[config.mk]
export PLATFORM = ihp-sg13g2
export DESIGN_NAME = char_text_buffer
export DESIGN_NICKNAME = d
export VERILOG_FILES = /design/src/rtl/char_text_buffer.sv
export SDC_FILE = /design/constraint.sdc
export NUM_CORES = 2
export LEC_CHECK = 0
export BUFFER_PORTS_ARGS = -buffer_cell sg13g2_buf_2
export CORE_ASPECT_RATIO = 0.75
export CORE_MARGIN = 24
export CORE_UTILIZATION = 65
export CTS_CLUSTER_SIZE = 5
export DETAILED_ROUTE_END_ITERATION = 6
export MAX_ROUTING_LAYER = Metal4
export PLACE_DENSITY = 0.94
export SYNTH_ARGS = -nofsm -noshare
export SYNTH_HDL_FRONTEND = slang
export SYNTH_SLANG_ARGS = --single-unit
[constraint.sdc]
create_clock -name pclk -period 2.24 [get_ports pclk]
set_input_delay 0.112 -clock pclk [delete_from_list [all_inputs] [get_ports pclk]]
set_output_delay 0.112 -clock pclk [all_outputs]
set_load 0.03 [all_outputs]
[src/rtl/char_text_buffer.sv]
// Character-cell text buffer: 16x16 cells of 7-bit codes feeding a font ROM lookup,
// with a valid/ready write port and a sweep that blanks every cell after reset or on request.
module char_text_buffer #(
  parameter logic [6:0] CLEAR_CODE = 7'h20
) (
  input  logic        pclk,
  input  logic        rst,
  input  logic [7:0]  char_yx,
  input  logic [3:0]  char_line,
  output logic [7:0]  char_pixels,
  output logic [10:0] font_addr,
  input  logic [7:0]  font_data,
  input  logic        wr_valid,
  output logic        wr_ready,
  input  logic [7:0]  wr_yx,
  input  logic [6:0]  wr_code,
  input  logic        clr_req,
  output logic        clr_busy
);

  typedef enum logic {
    ST_CLEAR = 1'b0,
    ST_IDLE  = 1'b1
  } state_t;

  state_t      r_state;
  state_t      w_next_state;
  logic [7:0]  r_clr_ptr;
  logic [6:0]  r_mem [0:255];
  logic [6:0]  r_code_q;
  logic [3:0]  r_line_q;
  logic        w_mem_we;
  logic [7:0]  w_mem_addr;
  logic [6:0]  w_mem_data;

  // Next-state decode and selection of the single memory write port
  always_comb begin
    w_next_state = r_state;
    w_mem_we     = 1'b0;
    w_mem_addr   = 8'h00;
    w_mem_data   = 7'h00;
    case (r_state)
      ST_CLEAR: begin
        w_mem_we   = 1'b1;
        w_mem_addr = r_clr_ptr;
        w_mem_data = CLEAR_CODE;
        if (r_clr_ptr == 8'hFF) begin
          w_next_state = ST_IDLE;
        end else begin
          w_next_state = ST_CLEAR;
        end
      end
      ST_IDLE: begin
        // A write coinciding with clr_req still lands; the sweep begins next cycle.
        if (wr_valid) begin
          w_mem_we   = 1'b1;
          w_mem_addr = wr_yx;
          w_mem_data = wr_code;
        end else begin
          w_mem_we   = 1'b0;
        end
        if (clr_req) begin
          w_next_state = ST_CLEAR;
        end else begin
          w_next_state = ST_IDLE;
        end
      end
      default: begin
        w_next_state = ST_CLEAR;
      end
    endcase
  end

  // State register and clear pointer
  always_ff @(posedge pclk) begin
    if (rst) begin
      r_state   <= ST_CLEAR;
      r_clr_ptr <= 8'h00;
    end else begin
      r_state <= w_next_state;
      if (r_state == ST_CLEAR) begin
        r_clr_ptr <= r_clr_ptr + 8'd1;
      end else if (clr_req) begin
        r_clr_ptr <= 8'h00;
      end else begin
        r_clr_ptr <= r_clr_ptr;
      end
    end
  end

  // Cell storage; no reset, the clear sweep initialises it
  always_ff @(posedge pclk) begin
    if (w_mem_we && !rst) begin
      r_mem[w_mem_addr] <= w_mem_data;
    end
  end

  // Read stage: old contents are sampled, so a same-cycle write is read-first
  always_ff @(posedge pclk) begin
    if (rst) begin
      r_code_q <= 7'h00;
      r_line_q <= 4'h0;
    end else begin
      r_code_q <= r_mem[char_yx];
      r_line_q <= char_line;
    end
  end

  assign font_addr   = {r_code_q, r_line_q};
  assign char_pixels = font_data;
  assign wr_ready    = (r_state == ST_IDLE);
  assign clr_busy    = (r_state == ST_CLEAR);

endmodule

## Word-level counts from Yosys, hierarchy flattened

Memories as Yosys holds them, arrays and structs flattened. A register that Yosys moved wholly into a read port is not among the register bits.
Index checks and enable logic that the tools add are counted.

- Flip-flop bits (word level): 13
- Memories: 1
- Memory bits (writable): 1792
- Output and inout port bits: 21
- Word-level logic and storage cells: 23

- Multiplexer cells: 13
- Bitwise logic cells: 1
- $add $sub $neg: 1
- Reduce and logical (&&, ||, !) cells: 2
- Equality and inequality tests: 2

Memories:

| memory | depth | width | read ports | clocked after memory_dff | write ports | line | source |
|---|---|---|---|---|---|---|---|
| r_mem | 256 | 7 | 1 | 1 | 1 | 29 | `logic [6:0] r_mem [0:255];` |

Operators by type and width:

| cell | count |
|---|---|
| 2-to-1 mux 8 bit | 3 |
| case mux 8 bit (2 select lines) | 1 |
| case mux 7 bit (2 select lines) | 1 |
| adder 8 x 1 -> 8 bit, second input constant | 1 |
| equality test 8 bit, second input constant | 1 |
| 2-to-1 mux 7 bit | 1 |
| 2-to-1 mux 1 bit | 5 |
| case mux 1 bit (2 select lines) | 2 |
| != test 2 bit, second input constant | 1 |
| logical AND 1 bit | 1 |
| zero test 1 bit | 1 |
| NOT 1 bit | 1 |

## Longest topological paths before layout

- Word-level depth: 5
- Depth in mapped cells: 13
- Depth with buffers taken out: 7

## Worst setup path before layout

Ideal clock, no wire load.

- Kind: flip-flop to flip-flop
- From: register r_state, in the netlist wr_ready
- To: memory r_mem[159][5]
- Cell stages (with the launch flop): 14
- Path buffers: 7
- Data arrival time: 1485 ps
- Period minus slack after synthesis: 1607 ps
- Path slack: 633 ps
- Path through: dfrbpq_1 buf_16 and2_2 buf_8 a22oi_1 buf_4 nand2b_2 buf_8 buf_16 nand2b_2 buf_8 nor2_2 buf_8 mux2_1

- Word-level cells in the longest chain between the ends: 5

Ends and longest elaborated chain:

| what | line | source |
|---|---|---|
| from (decl) | 26 | `state_t r_state;` |
| from (signal assigned) | 80 | `r_state <= w_next_state;` |
| NOT 1 bit | - |  |
| case mux 1 bit (2 select lines) | 42 | `case (r_state)` |
| logical AND 1 bit | 93 | `if (w_mem_we && !rst) begin` |
| 2-to-1 mux 1 bit | 93 |  |
| 2-to-1 mux 1 bit (not written as such) | 94 | `r_mem[w_mem_addr] <= w_mem_data;` |
| to (decl) | 29 |  |

Parallel ways exist; a longest one is shown, timed or not.

## Worst setup path after layout

- From: register r_state, in the netlist wr_ready
- To: memory r_mem[138][4]

Same word-level chain as after synthesis.

==> results by group <==
Run status
  – Status: finished, violations left
  – Failing checks: max-fanout violations, negative setup slack

Clocking
  – Reg clk slew, reported paths: about 0.02 ns
  – Worst skew pair latency: between 0.4 and 0.5 ns
  – Clock root buffer: buf_16
  – CTS Sinks: roughly 1800
  – CTS tree: done
  – Num CTS Buffers: approximately 440
  – Clk buf depth: 4
  – Htree depth: 6

Cells and area
  – Commonest non-fill, non-tap cells in the layout: 1875 x mux2_1, 1812 x dfrbpq_1, 1812 x tiehi, 542 x buf_1, 466 x buf_16
  – Layout area overhead: 20.9%
  – Most common cell after layout, fill and taps aside: mux2_1
  – Nets: ~8400
  – Fin util: between 70% and 80%
  – Ratio of cells with drive above 1 in the final layout: approximately 14%
  – Fillers: 6824

Routing
  – Metal4 WL post-DR: just under 70000 µm
  – Wire per inst: roughly 57 µm
  – Metal2 Wirelength: 216000 µm
  – Routed length on Metal3: approximately 190000 µm
  – Antenna-violating nets left: 0
  – Drt initial violations: around 9200
  – DRT Pass-1 Iters: 5
  – Post-route DRC: 0
  – Routed vias: roughly 67000
  – DR vias/cell: 8.04
  – Wirelength, routed: ~470000 µm

Worst setup path
  – Crit Path Class: reg -> reg
  – Worst setup SP type: flip-flop
  – Worst reg-to-reg setup slack: -0.07 ns
  – Required @ worst endpoint: about 2.6 ns
  – Crit. End Element: flip-flop
  – Worst-path fanout max: 8
  – Worst r2r src: wr_ready$_SDFF_PP0_
  – Reg2Reg Depth: 8
  – Worst R2R End: r_mem[138][4]$_DFFE_PP_
  – Crit path DAT: 2.64 ns

Yosys
  – Post-synthesis sequential area ratio: between 50% and 60%
  – Gate Count Post-Synth: 5821
  – Synth Cell Area: ~160000 µm²
  – Main flop type after synthesis: dfrbpq_1
  – Synth cell types: 40
  – Top cells by area, synth: dfrbpq_1 55%, mux2_1 21%, mux4_1 11%
  – Yosys Warn Count: 1
  – Largest area contributor in the netlist: dfrbpq_1
  – Syn avg cell area: around 28 µm²
  – FF+latch count, synth: roughly 1800
  – Synth top area share: 55.3%

Worst hold path
  – Hold Startpoint: wr_code[0]
  – Hold depth: 4
  – Endpoint, Worst Hold: r_mem[93][0]$_DFFE_PP_
  – Hold Path Class: in -> reg

Placed design
  – # port buffers: 43
  – HPWL Detailed: ~260000 µm
  – GP Congestion: between 0.6 and 0.7
  – Post-place setup slack: -0.210 ns

Power and ir drop
  – LEAKAGE: roughly 5200 nW
  – P per Cell Area: between 400 and 500 nW/µm²
  – Max VDD drop: between 20000 and 25000 µV

Die
  – Die area: slightly below 300000 µm²
  – Rows: roughly 110
  – Core area: roughly 250000 µm²
  – Tap cells: 0
  – Initial core utilization: 65.5%
  – IO Pins: 60
  – Die width: ~620 µm
  – Die H: between 400 and 500 µm

Timing
  – Worst Skew: approximately 0.033 ns
  – RSZ-0062 raised after global routing: true
  – Pins over their fanout limit: 1
  – Fin crit share: 103%
  – Fmax: 0.433 GHz
  – Post-layout min period: 2.31 ns
  – Setup violation total in the final timing report: 33
  – Slew @ Worst Pin: about 0.66 ns
  – Fin. max-slew vios: 0
  – PnR worst setup slack: -0.0678 ns
  – Worst slew margin: between 70% and 80%
  – Final hold vios: 0

GRT
  – Initial antenna violation count: 3
  – Total gr overflow: 0
  – Gr usage total: 25.7%
  – First-pass GRT wire length: slightly above 600000 µm
  – Vias in the first global route: 63089
  – Largest net degree at the start of global routing: 17

Run
  – Max Cap Viol: 0
## layer usage
metal   vias up  share of wire, %  track usage [%]
Metal2    33751                46             46.6
Metal4        0                14             2.63
Metal1    26314                 -                -
Metal5        -                 0                -
Metal3     7204                40             27.5
## Yosys cell counts, drive strengths merged, types with 3 or more instances
library cell	count
nor3	44
dfrbpq	1812
a21o	5
nand4	16
or2	17
mux2	1875
nor2b	38
a21oi	51
and2	36
nand2	257
buf	748
a221oi	41
inv	20
a22oi	68
nor4	8
nand2b	88
nand3b	3
nand3	34
o21ai	98
mux4	455
nor2	101
## cells by family (layout without fill, tap and decap cells)
group,count (synthesis),in the layout,synth area share [%]
buffers and inverters,768,1503,7.18
AOI/OAI and AO/OA,263,263,1.73
DFF,1812,1812,55.3
xor gates and xnor gates,1,1,0.00905
other,1,1813,0.00452
muxes,2330,2330,32.0
and+or+nand+nor,646,646,3.72
## state kept, by name, indices dropped and copies added (netlist names)
signal,flops
wr_ready,1
r_clr_ptr,8
r_code_q,7
r_line_q,4
r_mem,1792
## worst max path at each step
| stage | end | startpoint | cells past startpoint |
|---|---|---|---|
| 2_1_floorplan | r_mem[159][5]$_DFFE_PP_ | wr_ready$_SDFF_PP0_ | 13 |
| 6_report | r_mem[138][4]$_DFFE_PP_ | wr_ready$_SDFF_PP0_ | 8 |
| 4_1_cts | r_mem[148][1]$_DFFE_PP_ | wr_ready$_SDFF_PP0_ | 8 |
| 3_3_place_gp | r_code_q[4]$_SDFF_PP0_ | char_yx[2] | 11 |
| 3_5_place_dp | r_code_q[4]$_SDFF_PP0_ | char_yx[2] | 12 |
| 5_1_grt | r_mem[138][4]$_DFFE_PP_ | wr_ready$_SDFF_PP0_ | 8 |
## what timing repair did
item,CTS,global route
endpoints found under the hold margin,18,2
pin swaps,6,34
setup buffers,13,86
cloned,0,0
setup endpoints to repair,65,840
resized for setup,5,50
hold buffers,9,2
## through the flow
step	hold slack (ns)	instances	instance area, µm²	total power (W)	setup TNS [ns]
5_1_grt	-0.00188	8368	194000	0.0915	-4.74
4_1_cts	0.0199	8279	193000	0.0891	0
3_5_place_dp	0.224	7791	171000	0.0466	-0.231
3_3_place_gp	0.224	7789	171000	0.0466	-0.157
6_report	0.154	8368	194000	0.0907	-1.03
2_1_floorplan	0.202	7632	174000	0.0462	0
## area by class of cell
cell class | count | area, µm² | share of cell area, %
Inverter | 20 | 120 | 0.0617
Tie cell | 1812 | 13200 | 6.78
Multi-Input combinational cell | 3240 | 60200 | 31.1
Timing Repair Buffer | 1017 | 10500 | 5.43
Clock buffer | 466 | 21100 | 10.9
Sequential cell | 1812 | 88800 | 45.8
Antenna cell | 1 | 5.44 | 0.00281
## report_power, final
part	internal (W)	switching [W]
sequential	0.0439	0.0000374
clock	0.0302	0.0138
combinational	0.00119	0.00159
## critical path, stage by stage, from the launching register on
cell      delay, ns
dfrbpq_1       0.25
inv_4          0.06
buf_1          0.22
nand3b_1       0.18
and2_1         0.25
nor2_2         0.15
buf_1          0.31
nand2_1        0.49
mux2_1         0.26
Note: power is estimated with default switching activity, not from simulation.
